This design was run with modified .lib files in place of the original ASAP7 PDK's. Gate delays, capacitances and power were changed (see the excerpt below), so these are not the results of the original ASAP7. The PDK's .lef, .gds and wire RC files are unchanged.

$ cat config.mk
export PLATFORM = asap7
export DESIGN_NAME = core_fifo_sync_ctrl
export DESIGN_NICKNAME = d
export VERILOG_FILES = /design/src/rtl/core_fifo_sync_ctrl.sv
export SDC_FILE = /design/constraint.sdc
export NUM_CORES = 1
export LEC_CHECK = 0
export BUFFER_PORTS_ARGS = -buffer_cell BUFx2_ASAP7_75t_R
export CORE_MARGIN = 1
export CORE_UTILIZATION = 50
export CORNER = WC
export CTS_CLUSTER_SIZE = 28
export DETAILED_ROUTE_END_ITERATION = 8
export GPL_TIMING_DRIVEN = 0
export PLACE_DENSITY = 0.73
export SYNTH_ARGS = -nofsm -noshare
export SYNTH_HDL_FRONTEND = slang
export SYNTH_SLANG_ARGS = --single-unit
export WC_NLDM_LIB_FILES = /design/modified/asap7sc7p5t_AO_RVT_SS_nldm_211120.lib /design/modified/asap7sc7p5t_INVBUF_RVT_SS_nldm_220122.lib /design/modified/asap7sc7p5t_OA_RVT_SS_nldm_211120.lib /design/modified/asap7sc7p5t_SIMPLE_RVT_SS_nldm_211120.lib /design/modified/asap7sc7p5t_SEQ_RVT_SS_nldm_220123.lib
$ cat constraint.sdc
# times in ps, capacitances in fF
create_clock -name clk -period 1090 [get_ports clk]
set_input_delay 54.5 -clock clk [delete_from_list [all_inputs] [get_ports clk]]
set_output_delay 54.5 -clock clk [all_outputs]
set_load 1 [all_outputs]
$ cat src/rtl/core_fifo_sync_ctrl.sv
// core_fifo_sync_ctrl: synchronous FIFO pointer/flag controller driving an external 1-cycle-latency RAM
module core_fifo_sync_ctrl #(
  parameter int ADDR_WIDTH = 4,
  parameter int AFULL_VAL  = 12,
  parameter int AEMPTY_VAL = 4
) (
  input  logic                  clk,
  input  logic                  reset,
  input  logic                  we,
  input  logic                  re,
  output logic                  mem_we,
  output logic [ADDR_WIDTH-1:0] waddr,
  output logic [ADDR_WIDTH-1:0] raddr,
  output logic                  rvalid,
  output logic                  full,
  output logic                  empty,
  output logic                  afull,
  output logic                  aempty,
  output logic                  overflow,
  output logic                  underflow,
  output logic [ADDR_WIDTH:0]   wcount
);
  localparam int CW = ADDR_WIDTH + 1;
  localparam logic [CW-1:0] DEPTH = CW'(1) << ADDR_WIDTH;
  localparam logic [CW-1:0] AF_T = CW'(AFULL_VAL);
  localparam logic [CW-1:0] AE_T = CW'(AEMPTY_VAL);
  logic [CW-1:0] wptr_q, wptr_d, rptr_q, rptr_d, count_q, count_d;
  logic full_q, full_d, empty_q, empty_d, afull_q, afull_d, aempty_q, aempty_d;
  logic ovf_q, ovf_d, unf_q, unf_d, rvalid_q, rvalid_d;
  logic wr_acc, rd_acc;
  always_comb begin
    wr_acc   = we & ~full_q;
    rd_acc   = re & ~empty_q;
    wptr_d   = wptr_q + CW'(wr_acc);
    rptr_d   = rptr_q + CW'(rd_acc);
    // extra pointer bit makes the modular difference the exact occupancy 0..D
    count_d  = wptr_d - rptr_d;
    full_d   = count_d == DEPTH;
    empty_d  = count_d == '0;
    afull_d  = count_d >= AF_T;
    aempty_d = count_d <= AE_T;
    ovf_d    = we & full_q;
    unf_d    = re & empty_q;
    rvalid_d = rd_acc;
  end
  always_ff @(posedge clk or posedge reset) begin
    if (reset) begin
      wptr_q   <= '0;
      rptr_q   <= '0;
      count_q  <= '0;
      full_q   <= 1'b0;
      empty_q  <= 1'b1;
      afull_q  <= 1'b0;
      aempty_q <= 1'b1;
      ovf_q    <= 1'b0;
      unf_q    <= 1'b0;
      rvalid_q <= 1'b0;
    end else begin
      wptr_q   <= wptr_d;
      rptr_q   <= rptr_d;
      count_q  <= count_d;
      full_q   <= full_d;
      empty_q  <= empty_d;
      afull_q  <= afull_d;
      aempty_q <= aempty_d;
      ovf_q    <= ovf_d;
      unf_q    <= unf_d;
      rvalid_q <= rvalid_d;
    end
  end
  assign mem_we    = we & ~full_q & ~reset;
  assign waddr     = wptr_q[ADDR_WIDTH-1:0];
  assign raddr     = rptr_q[ADDR_WIDTH-1:0];
  assign wcount    = count_q;
  assign full      = full_q;
  assign empty     = empty_q;
  assign afull     = afull_q;
  assign aempty    = aempty_q;
  assign overflow  = ovf_q;
  assign underflow = unf_q;
  assign rvalid    = rvalid_q;
endmodule
$ cat asap7_excerpts/config.mk
# From asap7/config.mk (excerpt)
# A value set with ?= is a default, which the design's own settings replace.
export DONT_USE_CELLS          = *x1p*_ASAP7* *xp*_ASAP7*
export DONT_USE_CELLS          += SDF* ICG*
export IO_PLACER_H             ?= M4
export IO_PLACER_V             ?= M5
export MIN_ROUTING_LAYER       ?= M2
export MIN_CLK_ROUTING_LAYER   ?= M4
export MAX_ROUTING_LAYER       ?= M7
$ cat asap7_excerpts/tech.lef
# From asap7/lef/asap7_tech_1x_201209.lef (excerpt)
LAYER M2
  TYPE ROUTING ;
  DIRECTION HORIZONTAL ;
  WIDTH 0.018 ;
  PITCH 0.045 0.036 ;
END M2
LAYER M3
  TYPE ROUTING ;
  DIRECTION VERTICAL ;
  PITCH 0.036 ;
  WIDTH 0.018 ;
END M3
LAYER M4
  TYPE ROUTING ;
  DIRECTION HORIZONTAL ;
  PITCH 0.048 ;
  WIDTH 0.024 ;
END M4
LAYER M5
  TYPE ROUTING ;
  DIRECTION VERTICAL ;
  PITCH 0.048 ;
  WIDTH 0.024 ;
END M5
LAYER M6
  TYPE ROUTING ;
  DIRECTION HORIZONTAL ;
  PITCH 0.064 ;
  WIDTH 0.032 ;
END M6
LAYER M7
  TYPE ROUTING ;
  DIRECTION VERTICAL ;
  PITCH 0.064 ;
  WIDTH 0.032 ;
  TYPE ROUTING ;
  DIRECTION VERTICAL ;
END M7
# From asap7/lef/asap7sc7p5t_28_R_1x_220121a.lef (excerpt)
SITE asap7sc7p5t
  CLASS CORE ;
  SIZE 0.054 BY 0.270 ;
END asap7sc7p5t
$ cat asap7_excerpts/setRC.tcl
# From asap7/setRC.tcl (excerpt)
# kohm/um and fF/um, for estimates until the routed wires are extracted.
set_layer_rc -layer M2 -resistance 4.62311E-02 -capacitance 1.84542E-01
set_layer_rc -layer M3 -resistance 3.63251E-02 -capacitance 1.53955E-01
set_layer_rc -layer M4 -resistance 2.03083E-02 -capacitance 1.89434E-01
set_layer_rc -layer M5 -resistance 1.93005E-02 -capacitance 1.71593E-01
set_layer_rc -layer M6 -resistance 1.18619E-02 -capacitance 1.76146E-01
set_layer_rc -layer M7 -resistance 1.25311E-02 -capacitance 1.47030E-01
set_wire_rc -signal -resistance 3.23151E-02 -capacitance 1.73323E-01
set_wire_rc -clock -resistance 5.13971E-02 -capacitance 1.44549E-01
$ cat asap7_excerpts/modified/cells.lib
/* Modified .lib (not the original ASAP7 values) */
/* Excerpt of the modified library that the flow read. It holds, for a selection of cell families,
   the type with the most total area after synthesis of run 1. It also covers part of the worst
   setup path after layout of run 1. Delay tables are given for some arcs of that path, cut to the
   rows and columns near its slews and loads. Where several tables fit an arc's edges, the slowest
   sets its delay; tables that set no delay on this path are left out. The other tables are samples,
   cut to their first index points. All files have the units and conditions of the first. Other
   cells, attributes and tables are omitted. */
/* /design/modified/asap7sc7p5t_AO_RVT_SS_nldm_211120.lib (modified) */
library (asap7sc7p5t_AO_RVT_SS_nldm_211120) {
  delay_model : table_lookup;
  capacitive_load_unit (1,ff);
  leakage_power_unit : "1pW";
  time_unit : "1ps";
  voltage_unit : "1V";
  input_threshold_pct_fall : 50;
  input_threshold_pct_rise : 50;
  nom_voltage : 0.63;
  output_threshold_pct_fall : 50;
  output_threshold_pct_rise : 50;
  slew_lower_threshold_pct_fall : 10;
  slew_lower_threshold_pct_rise : 10;
  slew_upper_threshold_pct_fall : 90;
  slew_upper_threshold_pct_rise : 90;
  lu_table_template (delay_template_7x7_x1) {
    variable_1 : input_net_transition;
    variable_2 : total_output_net_capacitance;
  }
  cell (AO211x2_ASAP7_75t_R) {
    area : 0.23328;
    leakage_power () {
      value : 2815.44;
    }
    pin (Y) {
      direction : output;
      function : "(A1 * A2) + (B) + (C)";
      max_capacitance : 92.16;
      timing () {
        related_pin : "A1";
        timing_sense : positive_unate;
        timing_type : combinational;
        cell_rise (delay_template_7x7_x1) {
          index_1 ("5, 10");
          index_2 ("1.44, 2.88");
          values ( \
            "58.1287, 67.4046", \
            "60.2593, 69.5299" \
          );
        }
      }
    }
    pin (A1) {
      direction : input;
      capacitance : 1.02912;
    }
    pin (A2) {
      direction : input;
      capacitance : 0.968653;
    }
    pin (B) {
      direction : input;
      capacitance : 0.936962;
    }
    pin (C) {
      direction : input;
      capacitance : 0.985429;
    }
  }
}
/* /design/modified/asap7sc7p5t_INVBUF_RVT_SS_nldm_220122.lib (modified) */
library (asap7sc7p5t_INVBUF_RVT_SS_nldm_211120) {
  lu_table_template (delay_template_7x7_x1) {
    variable_1 : input_net_transition;
    variable_2 : total_output_net_capacitance;
  }
  power_lut_template (power_template_7x7_x1) {
    variable_1 : input_transition_time;
    variable_2 : total_output_net_capacitance;
  }
  cell (BUFx2_ASAP7_75t_R) {
    area : 0.0729;
    leakage_power () {
      value : 3583.21;
    }
    pin (Y) {
      direction : output;
      function : "A";
      max_capacitance : 92.16;
      timing () {
        related_pin : "A";
        timing_sense : positive_unate;
        timing_type : combinational;
        cell_rise (delay_template_7x7_x1) {
          index_1 ("5, 10, 20");
          index_2 ("1.44, 2.88, 5.76");
          values ( \
            "28.8004, 35.0517, 46.4512", \
            "31.039, 37.3182, 48.6004", \
            "35.2785, 41.5011, 52.9111" \
          );
        }
      }
    }
    pin (A) {
      direction : input;
      capacitance : 0.42546;
    }
  }
  cell (INVx1_ASAP7_75t_R) {
    area : 0.04374;
    leakage_power () {
      value : 756.659;
    }
    pin (Y) {
      direction : output;
      function : "!A";
      max_capacitance : 46.08;
      timing () {
        related_pin : "A";
        timing_sense : negative_unate;
        timing_type : combinational;
        cell_fall (delay_template_7x7_x1) {
          index_1 ("20, 40, 80, 160");
          index_2 ("0.72, 1.44, 2.88, 5.76");
          values ( \
            "24.1116, 31.2464, 43.9082, 69.1769", \
            "32.5128, 42.5956, 57.7828, 83.0292", \
            "43.8465, 58.3814, 79.6903, 111.033", \
            "59.334, 79.4043, 108.767, 153.257" \
          );
        }
      }
      internal_power () {
        related_pin : "A";
        rise_power (power_template_7x7_x1) {
          index_1 ("5, 10, 20");
          index_2 ("0.72, 1.44, 2.88");
          values ( \
            "0.128477, 0.13046, 0.13187", \
            "0.124804, 0.127631, 0.129293", \
            "0.120596, 0.122551, 0.124633" \
          );
        }
      }
    }
    pin (A) {
      direction : input;
      capacitance : 0.532465;
    }
  }
}
/* /design/modified/asap7sc7p5t_OA_RVT_SS_nldm_211120.lib (modified) */
library (asap7sc7p5t_OA_RVT_SS_nldm_211120) {
  lu_table_template (delay_template_7x7_x1) {
    variable_1 : input_net_transition;
    variable_2 : total_output_net_capacitance;
  }
  cell (OA211x2_ASAP7_75t_R) {
    area : 0.11664;
    pin (Y) {
      direction : output;
      function : "(A1 * B * C) + (A2 * B * C)";
      max_capacitance : 92.16;
      timing () {
        related_pin : "C";
        timing_sense : positive_unate;
        timing_type : combinational;
        when : "(A1 * !A2 * B)";
        cell_rise (delay_template_7x7_x1) {
          index_1 ("20, 40, 80");
          index_2 ("1.44, 2.88");
          values ( \
            "62.2604, 71.7121", \
            "67.9479, 77.3075", \
            "77.6762, 87.2484" \
          );
        }
      }
    }
    pin (A1) {
      direction : input;
      capacitance : 0.443468;
    }
    pin (A2) {
      direction : input;
      capacitance : 0.471775;
    }
    pin (B) {
      direction : input;
      capacitance : 0.357643;
    }
    pin (C) {
      direction : input;
      capacitance : 0.367653;
    }
  }
  cell (OA31x2_ASAP7_75t_R) {
    area : 0.2187;
    leakage_power () {
      value : 3219.96;
    }
    pin (Y) {
      direction : output;
      function : "(A1 * B1) + (A2 * B1) + (A3 * B1)";
      max_capacitance : 92.16;
    }
    pin (A1) {
      direction : input;
      capacitance : 0.804727;
    }
    pin (A2) {
      direction : input;
      capacitance : 0.808901;
    }
    pin (A3) {
      direction : input;
      capacitance : 0.984008;
    }
    pin (B1) {
      direction : input;
      capacitance : 0.456835;
    }
  }
}
/* /design/modified/asap7sc7p5t_SIMPLE_RVT_SS_nldm_211120.lib (modified) */
library (asap7sc7p5t_SIMPLE_RVT_SS_nldm_211120) {
  lu_table_template (delay_template_7x7_x1) {
    variable_1 : input_net_transition;
    variable_2 : total_output_net_capacitance;
  }
  power_lut_template (power_template_7x7_x1) {
    variable_1 : input_transition_time;
    variable_2 : total_output_net_capacitance;
  }
  cell (AND2x2_ASAP7_75t_R) {
    area : 0.08748;
    leakage_power () {
      value : 3161.84;
    }
    pin (Y) {
      direction : output;
      function : "(A * B)";
      max_capacitance : 92.16;
      timing () {
        related_pin : "B";
        timing_sense : positive_unate;
        timing_type : combinational;
        cell_fall (delay_template_7x7_x1) {
          index_1 ("20, 40");
          index_2 ("1.44, 2.88");
          values ( \
            "60.3384, 68.7528", \
            "73.2285, 81.4889" \
          );
        }
      }
    }
    pin (A) {
      direction : input;
      capacitance : 0.447496;
    }
    pin (B) {
      direction : input;
      capacitance : 0.490388;
    }
  }
  cell (FAx1_ASAP7_75t_R) {
    area : 0.20412;
    leakage_power () {
      value : 4224.88;
    }
    pin (CON) {
      direction : output;
      function : "(!A * !B) + (!A * !CI) + (!B * !CI)";
      max_capacitance : 46.08;
      timing () {
        related_pin : "B";
        timing_sense : negative_unate;
        timing_type : combinational;
        when : "(!A * CI)";
        cell_rise (delay_template_7x7_x1) {
          index_1 ("80, 160, 320");
          index_2 ("1.44, 2.88, 5.76");
          values ( \
            "81.8206, 105.858, 153.135", \
            "105.645, 136.394, 187.187", \
            "136.807, 176.749, 243.947" \
          );
        }
      }
    }
    pin (SN) {
      direction : output;
      function : "(A * B * !CI) + (A * !B * CI) + (!A * B * CI) + (!A * !B * !CI)";
      max_capacitance : 46.08;
    }
    pin (A) {
      direction : input;
      capacitance : 1.42921;
    }
    pin (B) {
      direction : input;
      capacitance : 1.5638;
    }
    pin (CI) {
      direction : input;
      capacitance : 1.18668;
    }
  }
  cell (NAND2x1_ASAP7_75t_R) {
    area : 0.08748;
    leakage_power () {
      value : 1172.88;
    }
    pin (Y) {
      direction : output;
      function : "(!A) + (!B)";
      max_capacitance : 46.08;
      timing () {
        related_pin : "A";
        timing_sense : negative_unate;
        timing_type : combinational;
        cell_rise (delay_template_7x7_x1) {
          index_1 ("5, 10");
          index_2 ("0.72, 1.44, 2.88");
          values ( \
            "16.6058, 21.8713, 32.1804", \
            "18.4298, 23.7405, 34.0924" \
          );
        }
      }
    }
    pin (A) {
      direction : input;
      capacitance : 1.18387;
    }
    pin (B) {
      direction : input;
      capacitance : 1.18329;
    }
  }
  cell (NOR2x1_ASAP7_75t_R) {
    area : 0.08748;
    leakage_power () {
      value : 2596.86;
    }
    pin (Y) {
      direction : output;
      function : "(!A * !B)";
      max_capacitance : 46.08;
      timing () {
        related_pin : "A";
        timing_sense : negative_unate;
        timing_type : combinational;
        cell_rise (delay_template_7x7_x1) {
          index_1 ("5, 10, 20");
          index_2 ("0.72, 1.44");
          values ( \
            "18.5465, 24.7311", \
            "20.7171, 26.9477", \
            "24.4749, 30.752" \
          );
        }
      }
    }
    pin (A) {
      direction : input;
      capacitance : 0.968411;
    }
    pin (B) {
      direction : input;
      capacitance : 0.984324;
    }
  }
  cell (OR3x1_ASAP7_75t_R) {
    area : 0.08748;
    leakage_power () {
      value : 2463.57;
    }
    pin (Y) {
      direction : output;
      function : "(A) + (B) + (C)";
      max_capacitance : 46.08;
      timing () {
        related_pin : "A";
        timing_sense : positive_unate;
        timing_type : combinational;
        cell_rise (delay_template_7x7_x1) {
          index_1 ("5, 10, 20");
          index_2 ("0.72, 1.44");
          values ( \
            "21.1759, 26.5405", \
            "23.0956, 28.4866", \
            "26.924, 32.2864" \
          );
        }
      }
    }
    pin (A) {
      direction : input;
      capacitance : 0.598605;
    }
    pin (B) {
      direction : input;
      capacitance : 0.556884;
    }
    pin (C) {
      direction : input;
      capacitance : 0.557452;
    }
  }
  cell (TIEHIx1_ASAP7_75t_R) {
    area : 0.04374;
    leakage_power () {
      value : 2.41503;
    }
    pin (H) {
      direction : output;
      function : "1";
    }
  }
  cell (XNOR2x2_ASAP7_75t_R) {
    area : 0.16038;
    leakage_power () {
      value : 5477.53;
    }
    pin (Y) {
      direction : output;
      function : "(A * B) + (!A * !B)";
      max_capacitance : 92.16;
      timing () {
        related_pin : "B";
        timing_sense : negative_unate;
        timing_type : combinational;
        when : "!A";
        cell_rise (delay_template_7x7_x1) {
          index_1 ("40, 80, 160");
          index_2 ("1.44, 2.88");
          values ( \
            "63.4104, 69.7488", \
            "72.857, 79.1774", \
            "85.5592, 91.9261" \
          );
        }
      }
      internal_power () {
        related_pin : "B";
        when : "!A";
        rise_power (power_template_7x7_x1) {
          index_1 ("5, 10");
          index_2 ("1.44, 2.88");
          values ( \
            "0.713539, 0.723719", \
            "0.70701, 0.716976" \
          );
        }
      }
    }
    pin (A) {
      direction : input;
      capacitance : 0.920235;
    }
    pin (B) {
      direction : input;
      capacitance : 0.875967;
    }
  }
}
/* /design/modified/asap7sc7p5t_SEQ_RVT_SS_nldm_220123.lib (modified) */
library (asap7sc7p5t_SEQ_RVT_SS_nldm_220123) {
  lu_table_template (delay_template_7x7) {
    variable_1 : input_net_transition;
    variable_2 : total_output_net_capacitance;
  }
  power_lut_template (passive_power_template_7x1) {
    variable_1 : input_transition_time;
  }
  cell (DFFASRHQNx1_ASAP7_75t_R) {
    area : 0.37908;
    leakage_power () {
      value : 5405.93;
    }
    pin (QN) {
      direction : output;
      function : "IQN";
      max_capacitance : 46.08;
      timing () {
        related_pin : "CLK";
        timing_sense : non_unate;
        timing_type : rising_edge;
        cell_fall (delay_template_7x7) {
          index_1 ("20, 40, 80");
          index_2 ("1.44, 2.88, 5.76");
          values ( \
            "164.747, 189.319, 224.862", \
            "176.692, 201.28, 236.799", \
            "195.812, 220.402, 255.957" \
          );
        }
      }
    }
    pin (CLK) {
      direction : input;
      capacitance : 0.364545;
      internal_power () {
        when : "(!D * !RESETN * !SETN * !QN)";
        rise_power (passive_power_template_7x1) {
          index_1 ("5, 10, 20");
          values ( \
            "0.235617, 0.233873, 0.231109" \
          );
        }
      }
    }
    pin (D) {
      direction : input;
      capacitance : 0.443361;
    }
    pin (RESETN) {
      direction : input;
      capacitance : 0.591381;
    }
    pin (SETN) {
      direction : input;
      capacitance : 0.862184;
    }
    ff (IQN,IQNN) {
      clear : "!SETN";
      clocked_on : "CLK";
      next_state : "!D";
      preset : "!RESETN";
    }
  }
}
# results with the modified .lib
## Yosys cells after proc, flatten, opt, wreduce, memory -nomap -nowiden

Cells that the tools add are included.

- Register bits: 22
- Bits in latches: 0
- Memory bits (writable): 0
- Bits in read-only memories: 0
- Input bits: 4
- Output and inout port bits: 21
- Logic and storage cells: 25
- Memories kept: 0

- Add/subtract/negate cells: 3
- $mul: 0
- Divide/modulo/power cells: 0
- Order comparisons: 2
- Eq/ne operators: 1
- Shifts and indexed selects: 0
- Mux-type cells: 0
- Bitwise logic cells: 8
- Reduce and logical (&&, ||, !) cells: 1

Operators with widths:

| operator | number |
|---|---|
| 5-bit by 1-bit adder with 5-bit output | 2 |
| 1-bit bitwise AND | 5 |
| 5-bit equality test, second input constant | 1 |
| 5-bit by 4-bit >= comparator with 1-bit output, second input constant | 1 |
| 5-bit by 3-bit less-or-equal comparator with 1-bit output, second input constant | 1 |
| 5-bit zero test | 1 |
| 5-bit subtractor | 1 |
| 1-bit NOT | 3 |

## Logic depth before layout (Yosys ltp)

Gate-level depths: netlist of run 1.

- Depth after elaboration: 5
- Depth in mapped cells: 11
- Mapped depth without buffers: 10

## Worst setup path before layout of run 1

No wires, ideal clock.

- Path kind: register to register
- Start point: register full_q, in the netlist full
- End point: register empty_q, in the netlist empty
- Library setup time: 67.8 ps
- Data arrival time: 909.2 ps
- Required time: 1,022.2 ps
- Slack: 112.9 ps
- Cell stages (with the launch flop): 11
- Buffers on the path: 0
- Period minus slack after synthesis: 977.1 ps
- Path through: DFFASRHQNx1 -> AND2x4 -> AO21x1 -> AND2x2 -> INVx1 -> FAx1 -> INVx1 -> FAx1 -> INVx1 -> OA211x2 -> AND3x2

- Cells in the longest elaborated chain, start to end: 5

Ends and longest elaborated chain:

| what | line | RTL |
|---|---|---|
| start, declared | 28 | `logic full_q, full_d, empty_q, empty_d, afull_q, afull_d, aempty_q, aempty_d;` |
| start signal, assigned | 62 | `full_q <= full_d;` |
| 1-bit NOT | 32 | `wr_acc = we & ~full_q;` |
| 1-bit bitwise AND | 32 |  |
| 5-bit by 1-bit adder with 5-bit output | 34 | `wptr_d = wptr_q + CW'(wr_acc);` |
| net wptr_d[1] | 27 | `logic [CW-1:0] wptr_q, wptr_d, rptr_q, rptr_d, count_q, count_d;` |
| 5-bit subtractor | 37 | `count_d = wptr_d - rptr_d;` |
| net count_d[2] | 27 |  |
| 5-bit zero test | 39 | `empty_d = count_d == '0;` |
| net empty_d | 28 |  |
| end signal, assigned | 63 | `empty_q <= empty_d;` |
| end, declared | 28 |  |

The timed path passes the listed nets, and every way through them passes these cells.

## Worst setup path in the final report of run 1

Ends and elaborated chain as after synthesis.

## Use of the excerpt's cells after synthesis of run 1

Cells by type:

| cell | number | total area (um^2) |
|---|---|---|
| DFFASRHQNx1 | 22 | 8.340 |
| INVx1 | 22 | 0.962 |
| XNOR2x2 | 6 | 0.962 |
| AO211x2 | 4 | 0.933 |
| AND2x2 | 8 | 0.700 |
| OA31x2 | 3 | 0.656 |
| BUFx2 | 8 | 0.583 |
| FAx1 | 2 | 0.408 |
| NOR2x1 | 4 | 0.350 |
| NAND2x1 | 3 | 0.262 |
| OR3x1 | 3 | 0.262 |
| OA211x2 | 2 | 0.233 |
| TIEHIx1 | 1 | 0.044 |
| other types (26) | 43 | 5.088 |
| all cells | 131 | 19.785 |

## Worst setup path after layout of run 1, arc by arc

Loads are pin plus wire capacitance. Wire resistance can move a delay away from a plain table lookup.

- Path kind: register to register
- Launch clock arrival: 80.1 ps

Arc by arc:

| cell | pins | transitions | wire delay to the input (ps) | input slew (ps) | fanout | output load (fF) | arc delay (ps) |
|---|---|---|---|---|---|---|---|
| DFFASRHQNx1 | CLK to QN | rise to fall | 0.0 | 61.3 | 3 | 2.99 | 212.7 |
| AND2x4 | A to Y | fall to fall | 0.3 | 106.2 | 7 | 5.44 | 111.8 |
| XNOR2x2 | B to Y | fall to rise | 0.8 | 44.4 | 3 | 2.41 | 68.6 |
| INVx1 | A to Y | rise to fall | 0.2 | 32.7 | 1 | 0.51 | 26.8 |
| AND2x2 | B to Y | fall to fall | 0.0 | 25.2 | 1 | 1.46 | 63.8 |
| FAx1 | A to CON | fall to rise | 0.1 | 27.8 | 1 | 0.62 | 44.6 |
| INVx1 | A to Y | rise to fall | 0.0 | 71.9 | 3 | 2.83 | 74.4 |
| FAx1 | B to CON | fall to rise | 0.3 | 81.7 | 2 | 2.35 | 97.5 |
| FAx1 | CON to SN | rise to fall | 0.0 | 134.1 | 2 | 1.28 | 61.2 |
| INVx1 | A to Y | fall to rise | 0.1 | 87.1 | 2 | 1.01 | 56.8 |
| OA211x2 | C to Y | rise to rise | 0.1 | 68.3 | 2 | 1.34 | 74.1 |
| AND3x2 | C to Y | rise to rise | 0.1 | 33.6 | 1 | 0.56 | 77.7 |

- Data arrival time: 1,052.0 ps
- Required time: 1,132.4 ps
- Slack: 80.3 ps

# results with the modified .lib
==> flow_summary.ini, run 1 <==
[outcome]
status = complete, no violations

[setup_path]
critPathArrivalTime_ps = 1052
r2r_setup_slack_ps = 80
endpoint_kind = register
crit_start = full$_DFF_PP0_
max_stage_delay_ps = 213
reg2reg_to = empty$_DFF_PP1_
path_max_fanout = 7
slowest_stage = DFFASRHQNx1
worstRegToRegCells = 10
start_kind = register
critical_path.cell_chain = AND2x4, XNOR2x2, INVx1, AND2x2, FAx1, INVx1, FAx1, INVx1, OA211x2, AND3x2
cp.required_ps = 1132
reg2reg_from = full$_DFF_PP0_
critPathKind = register to register
cp-endpoint = empty$_DFF_PP1_
crit_top_cell = INVx1

[synthesis]
netlist_area_sq_um = 19.8
synth_comb_area_leader = compound AO/OA/AOI/OAI gates
synth_seq_cells = 22
ys_types = 39
synth_area_leader_cell = DFFASRHQNx1
synth_compound_area_frac = 0.195
synth_seq_area_share = 0.422
synth-simple-area-share = 0.187
synth_xor_area_frac = 0.0486
synth_area_leaders = DFFASRHQNx1, INVx1, XNOR2x2
synthAdderAreaFrac = 0.0206
netlist.area_leader.share = 0.422
syn_inst = 131
yosysWarnings = 1
synth.avg_cell_area_sq_um = 0.151

[global_routing]
grt_remaining_overflow = 0
track_usage = 0.0591
grt_pass1_vias = 1181
grt_max_degree = 13
grt_pass1_wl_um = 510

[drt]
route.antenna.remaining_nets = 0
via_per_inst = 5.38
vias = 1260
m3_length_um = 150
drt-pass1-iter-count = 2
drt-wirelength-per-cell_um = 1.30
wl_m2_um = 115
highest_layer = M5
route.detailed.drc = 0
drt_iter0_drc = 12
wl_m4_um = 24
wirelength_um = 304

[placed_design]
port_buffers = 24
post-dp-hpwl_um = 256
gp_congestion = 0.492

[cts]
cts_made_buffers = 3
cts_root_buf = BUFx2
cts_htree_levels = 1
numClockSinks = 22
clk_pin_slew_ps = 61
ctsResizeCount = 0
cts.path.max_buffers = 2
tritoncts = built
insertion_delay_ps = 80

[finish]
nets = 195
areaGrowthSynthToFinish_pct = 26.1
drive_above_1_share = 0.532
diodes = 0

[floorplanning]
die_width_um = 8.29
row_count = 23
start_util = 0.509
coreArea_sq_um = 38.9
die_h_um = 8.29
die_area_sq_um = 68.7
io_pins = 25

[timing]
setup_viol = 0
maxSlewViolCount = 0
rsz0062_at_grt = false
fin_skew_ps = 8.36
finalSetupTns_ps = 0
relSlewSlack = 0.565
hold_viol = 0
timing.fmax_mhz = 990
tightest_slew_ps = 139
period_minus_slack_ps = 1010
period_share = 0.926

[worst_hold_path]
hold_class = input port to register
holdCritStartpoint = re

[run]
max_cap_violations = 0
==> cells in the mapped netlist (all sizes together) <==
| cell | n |
|---|---|
| INV | 28 |
| DFFASRHQN | 22 |
| BUF | 11 |
| AND2 | 10 |
| AND3 | 7 |
| OA21 | 6 |
| XNOR2 | 6 |
| NOR2 | 5 |
| AO211 | 4 |
| NAND2 | 4 |
| AO21 | 3 |
| OA31 | 3 |
| OR3 | 3 |
| AND4 | 2 |
| AO31 | 2 |
| FA | 2 |
| OA211 | 2 |
| OR2 | 2 |
| OR4 | 2 |
| AO221 | 1 |
| AOI21 | 1 |
| NOR3 | 1 |
| OA22 | 1 |
| OA33 | 1 |
| OAI21 | 1 |
| TIEHI | 1 |
==> cell type report <==
class | count | area [sq um]
repair buffers | 32 | 2.49
clock buffers | 4 | 0.394
inverters | 28 | 1.56
multi-input cells | 69 | 8.92
flip-flops and latches | 22 | 8.34
well taps | 46 | 1.34
plain buffers | 11 | 0.933
tie cells | 22 | 0.962
fillers | 224 | 14.0
==> critical path: cells and delay by family (launching register included) <==
| family | cells | cell delay [ps] |
|---|---|---|
| AO/OA/AOI/OAI | 1 | 74 |
| XOR/XNOR | 1 | 69 |
| adder cells (fa/ha/maj) | 2 | 203 |
| buffers and inverters | 3 | 158 |
| flip-flops | 1 | 213 |
| AND/OR/NAND/NOR | 3 | 253 |
==> kinds of logic after synthesis <==
family | count (synthesis)
flops | 22
compound gates | 25
fa+ha+maj | 2
simple gates | 36
other cells | 1
buf+inv | 39
xor+xnor | 6
==> per-layer routing <==
metal	vias to the layer above	global-route usage
M1	501	-
M2	689	0.126
M3	55	0.121
M4	15	0.0207
M5	0	0.0224
M6	0	0
M7	-	0
==> timing repair <==
item	CTS	global route
endpoints found under the hold margin	12	3
setup endpoints to repair	0	2
hold buffers	2	3
setup buffers	0	1
==> layout by cell type, fill, tap and decap left out, types with 2 or more instances in the layout <==
cell,count
AND2x4,2
BUFx2,40
AO31x2,2
DFFASRHQNx1,22
BUFx6f,3
AND3x2,2
NOR2x1,4
AO211x2,4
OR3x1,3
AND2x2,8
FAx1,2
INVx2,3
INVx1,21
OR4x2,2
OA31x2,3
NAND2x1,3
BUFx3,2
OA211x2,2
OA21x2,6
AND3x1,4
OR2x2,2
INVx8,2
XNOR2x2,6
TIEHIx1,22
AO21x1,3
==> per-stage QoR <==
stage               setup WS [ps]  std cells  cell area, sq um  hold WS (ps)  utilization
CTS                          27.0        230              24.6          2.00        0.633
global route                 35.9        234              24.9          29.8        0.641
finish                       80.3        234              24.9          35.7        0.641
floorplan                     113        152              20.7          71.7            -
global placement             41.3        222              23.8           115        0.612
detailed placement           31.3        224              24.1          50.1        0.620
==> worst min path at each step <==
stage	slack, ps	depth (start not counted)	end
after global routing	30	3	underflow$_DFF_PP0_
after global placement	115	2	overflow$_DFF_PP0_
after detailed placement	50	2	rvalid$_DFF_PP0_
after floorplan	72	1	overflow$_DFF_PP0_
final	36	3	underflow$_DFF_PP0_
after CTS	2	2	underflow$_DFF_PP0_
Power of run 1 is left out: the tool's default activity adds up to more than one toggle a clock period on the data nets, which glitch-free logic cannot reach.
==> run 2: changes to the inputs <==
--- a/config.mk
+++ b/config.mk
@@ -7,12 +7,11 @@
 export LEC_CHECK = 0
 export BUFFER_PORTS_ARGS = -buffer_cell BUFx2_ASAP7_75t_R
 export CORE_MARGIN = 1
-export CORE_UTILIZATION = 50
+export CORE_UTILIZATION = 28
 export CORNER = WC
 export CTS_CLUSTER_SIZE = 28
 export DETAILED_ROUTE_END_ITERATION = 8
 export GPL_TIMING_DRIVEN = 0
-export PLACE_DENSITY = 0.73
 export SYNTH_ARGS = -nofsm -noshare
 export SYNTH_HDL_FRONTEND = slang
 export SYNTH_SLANG_ARGS = --single-unit
# results with the modified .lib
==> run 2 against run 1 <==
  * Final area increased by 0.35%
  * Sequential share of layout area decreased by 0.12 points
  * Setup slack got worse by 1.9 ps
  * Non-clock buffer count decreased by 2
  * Critical path depth unchanged
  * Final cell count increased by 5.1%
  * Clock-buffer cell count decreased by 1
  * Global-route usage decreased by 2.1 points
  * Maximum frequency decreased by 0.19%
  * Via count decreased by 2.2%
  * Register-to-register slack got worse by 2 ps
  * Highest routed layer unchanged
==> flow_summary.ini, run 2 (synthesized netlist as in run 1, its figures left out) <==
[outcome]
status = complete, no violations

[drt]
vias = 1232
wl_m4_um = 26
route.detailed.drc = 0
m3_length_um = 135
wirelength_um = 321
drt_iter0_drc = 44
drt-wirelength-per-cell_um = 1.30
route.antenna.remaining_nets = 0
wl_m2_um = 149
via_per_inst = 5.01
drt-pass1-iter-count = 2

[finish]
diodes = 0
multi_input_area_sq_um = 8.92
final_cell_mix = BUFx2, DFFASRHQNx1, TIEHIx1
drive_above_1_share = 0.527
areaGrowthSynthToFinish_pct = 26.5
nets = 193
mostFrequentLayoutCell = BUFx2
ff_latch_area_sq_um = 8.34
fillers = 328

[timing]
fin_skew_ps = 7.68
period_share = 0.928
period_minus_slack_ps = 1012
relSlewSlack = 0.566
hold_viol = 0
hold_slack_ps = 17.1
tightest_slew_ps = 139
rsz0062_at_grt = false
setup_viol = 0
worst_slack_ps = 78.4
timing.fmax_mhz = 989
maxSlewViolCount = 0
finalSetupTns_ps = 0

[cts]
ctsResizeCount = 0
cts_root_buf = BUFx2
cts.path.max_buffers = 2
cts_made_buffers = 3
cts_htree_levels = 1
insertion_delay_ps = 82
clk_pin_slew_ps = 65
numClockSinks = 22
tritoncts = built

[setup_path]
crit_start = empty$_DFF_PP1_
slowest_stage = DFFASRHQNx1
critPathArrivalTime_ps = 1057
endpoint_kind = register
max_stage_delay_ps = 214
critPathKind = register to register
path_max_fanout = 8
critical_path.cell_chain = NAND2x2, INVx8, AO21x1, AND2x2, FAx1, INVx1, FAx1, INVx1, OA211x2, AND3x2
start_kind = register
cp.required_ps = 1135
reg2reg_from = empty$_DFF_PP1_

[placed_design]
post-dp-hpwl_um = 266
dp_slack_ps = 11.5
gp_congestion = 0.508
port_buffers = 24

[floorplanning]
die_area_sq_um = 108
die_h_um = 10.4
io_pins = 25
start_util = 0.292
row_count = 30
coreArea_sq_um = 67.8
die_width_um = 10.4

[global_routing]
grt_remaining_overflow = 0
track_usage = 0.0386
grt_pass1_vias = 1143
grt_max_degree = 14
grt_pass1_wl_um = 536

[worst_hold_path]
hold_class = input port to async pin

[run]
max_cap_violations = 0
[run 2: cell count changes in the layout (fill, tap and decap cells not counted), sizes merged]
cell,delta
INV,+1
BUF,-3
[run 2: worst max-delay path, delay by kind of cell (launching register included)]
family | cells | cell delay [ps]
compound gates | 2 | 149
fa+ha+maj | 2 | 199
buf+inv | 3 | 178
flops | 1 | 214
simple gates | 3 | 231
[run 2: what timing repair did]
item                       4_1_cts  5_1_grt
setup endpoints to repair        0        3
setup buffers                    0        1
hold buffers                     4        0
hold endpoints to repair        12        0
[run 2: per-layer routing]
metal	global-route usage	share of wire	vias to the layer above
M1	-	-	497
M6	0	0	0
M7	0	0	-
M4	0.0163	0.081	14
M3	0.0628	0.42	59
M2	0.0992	0.46	662
M5	0.0131	0.028	0
[run 2: path summary, 6_finish.rpt]
| path | to | slack [ps] | cells after the start |
|---|---|---|---|
| worst max-delay path | empty$_DFF_PP1_ | 78 | 10 |
| worst min-delay path | wptr_q[3]$_DFF_PP0_ | 17 | 4 |
| worst max register to register | empty$_DFF_PP1_ | 78 | 10 |
| worst min register to register | wptr_q[4]$_DFF_PP0_ | 177 | 1 |
| max in group asynchronous | aempty$_DFF_PP1_ | 918 | 5 |
| min in group clk | overflow$_DFF_PP0_ | 30 | 3 |
[run 2: through the flow]
stage	cells	instance area, sq um	util
after CTS	245	24.9	0.368
after floorplan	152	20.7	-
after global placement	236	24.2	0.357
after global routing	246	25.0	0.369
after detailed placement	237	24.4	0.359
final	246	25.0	0.369
[run 2: final cells by class]
type,instances,area share
buffer,11,0.0373
clock buffer,3,0.00874
clock inverter,1,0.00291
inverter,28,0.0623
multi-input combinational,69,0.356
sequential,22,0.333
tap,60,0.0699
tie,22,0.0384
timing repair buffer,30,0.0909
Power of run 2 is left out for the same reason.
==> run 3: changes to the inputs <==
--- a/config.mk
+++ b/config.mk
@@ -5,12 +5,12 @@
 export SDC_FILE = /design/constraint.sdc
 export NUM_CORES = 1
 export LEC_CHECK = 0
-export BUFFER_PORTS_ARGS = -buffer_cell BUFx2_ASAP7_75t_R
 export CORE_MARGIN = 1
 export CORE_UTILIZATION = 28
 export CORNER = WC
 export CTS_CLUSTER_SIZE = 28
 export DETAILED_ROUTE_END_ITERATION = 8
+export DONT_BUFFER_PORTS = 1
 export GPL_TIMING_DRIVEN = 0
 export SYNTH_ARGS = -nofsm -noshare
 export SYNTH_HDL_FRONTEND = slang
# results with the modified .lib
==> run 3 against run 2 <==
  * Setup slack worse by 0.83 ps
  * Non-clock buffer count is 21 lower
  * Routed wire length is 1.9% higher
  * Clock-buffer cell count stayed put
  * Sequential cell count stayed put
==> flow_summary.ini, run 3 (synthesized netlist as in run 1, its figures left out) <==
[setup_path]
slowest_stage = DFFASRHQNx1
critPathKind = register to register
crit_start = empty$_DFF_PP1_
max_stage_delay_ps = 213
path_max_fanout = 8
start_kind = register
critPathArrivalTime_ps = 1058
critical_path.cell_chain = NAND2x2, INVx8, AO21x1, AND2x2, FAx1, INVx1, FAx1, INVx1, OA211x2, AND3x2
critical-path-top-delay-family = simple AND/OR/NAND/NOR gates
reg2reg_from = empty$_DFF_PP1_
endpoint_kind = register
cp.required_ps = 1135
path_buf_inv = 3

[floorplanning]
row_count = 30
start_util = 0.292
die_h_um = 10.4
coreArea_sq_um = 67.8
io_pins = 25
die_width_um = 10.4
die_area_sq_um = 108

[drt]
m3_length_um = 138
wl_m2_um = 150
drt-wirelength-per-cell_um = 1.45
route.antenna.remaining_nets = 0
drt_iter0_drc = 26
route.detailed.drc = 0
wl_m4_um = 28
drt-pass1-iter-count = 2
wirelength_um = 327
via_per_inst = 5.00
vias = 1124

[finish]
drive_above_1_share = 0.467
nets = 172
ff_latch_area_sq_um = 8.34
areaGrowthSynthToFinish_pct = 18.8
fillers = 348
multi_input_area_sq_um = 8.92
diodes = 0
final_cell_mix = DFFASRHQNx1, TIEHIx1, INVx1

[placed_design]
post-dp-hpwl_um = 259
port_buffers = 0
gp_congestion = 0.518

[cts]
numClockSinks = 22
insertion_delay_ps = 83
cts_root_buf = BUFx2
clk_pin_slew_ps = 67
tritoncts = built
cts_htree_levels = 1
ctsResizeCount = 0
cts_made_buffers = 3
cts.path.max_buffers = 2

[global_routing]
grt_remaining_overflow = 0
grt_pass1_vias = 1087
grt_max_degree = 14
grtUsagem2 = 0.0961
busiest_layer = M2
gr-usage-m4 = 0.0196
m3_usage = 0.0676
grt_pass1_wl_um = 544
track_usage = 0.0397

[timing]
tightest_slew_ps = 138
hold_viol = 0
period_minus_slack_ps = 1012
setup_viol = 0
finalSetupTns_ps = 0
rsz0062_at_grt = false
maxSlewViolCount = 0
fin_skew_ps = 7.83
period_share = 0.929
timing.fmax_mhz = 988
relSlewSlack = 0.569

[outcome]
status = complete, no violations

[run]
max_cap_violations = 0

[worst_hold_path]
hold_class = input port to async pin
==> run 3: cell types whose count changed in the layout (fill, tap and decap cells not counted) <==
cell   delta
BUFx2    -21
==> run 3: stage by stage <==
stage | cells | cell area (sq um) | worst slack, ps | utilization | hold slack [ps]
after global placement | 212 | 22.5 | 15.4 | 0.331 | 72.2
after global routing | 225 | 23.5 | 18.6 | 0.347 | 2.44
after CTS | 224 | 23.4 | 10.2 | 0.345 | 7.97
after floorplan | 152 | 20.7 | 113 | - | 71.7
after detailed placement | 213 | 22.6 | 18.0 | 0.334 | 41.8
final | 225 | 23.5 | 77.6 | 0.347 | 11.6
==> run 3: cell type report <==
type | instances | share of cell area
clock inverter | 1 | 0.00310
sequential | 22 | 0.355
timing repair buffer | 9 | 0.0316
multi-input combinational | 69 | 0.380
inverter | 28 | 0.0664
tap | 60 | 0.0744
buffer | 11 | 0.0397
tie | 22 | 0.0409
clock buffer | 3 | 0.00931
==> run 3: per-layer routing <==
metal | vias up | share of wire
M4 | 13 | 0.086
M5 | 0 | 0.028
M3 | 36 | 0.42
M2 | 620 | 0.46
M1 | 455 | -
M6 | 0 | 0
M7 | - | 0
==> run 3: final timing paths <==
check                                 endpoint  slack (ps)  cells after the start
max reg2reg                    empty$_DFF_PP1_          78                     10
min                        rptr_q[1]$_DFF_PP0_          12                      4
max                            empty$_DFF_PP1_          78                     10
max in group asynchronous      empty$_DFF_PP1_        1009                      4
min in group clk              rvalid$_DFF_PP0_          16                      3
min reg2reg                wptr_q[4]$_DFF_PP0_         177                      1
==> run 3: worst register-to-register path, stage delays in order, from the launching register on <==
cell	delay (ps)
DFFASRHQNx1	213
NAND2x2	73
INVx8	49
AO21x1	74
AND2x2	79
FAx1	45
INVx1	74
FAx1	162
INVx1	56
OA211x2	73
AND3x2	77
==> run 3: repair_timing <==
item                                   in CTS  in global routing
hold buffers                                7                  0
setup endpoints to repair                   0                  3
endpoints found under the hold margin      25                  0
setup buffers                               0                  1
Power of run 3 is left out for the same reason.
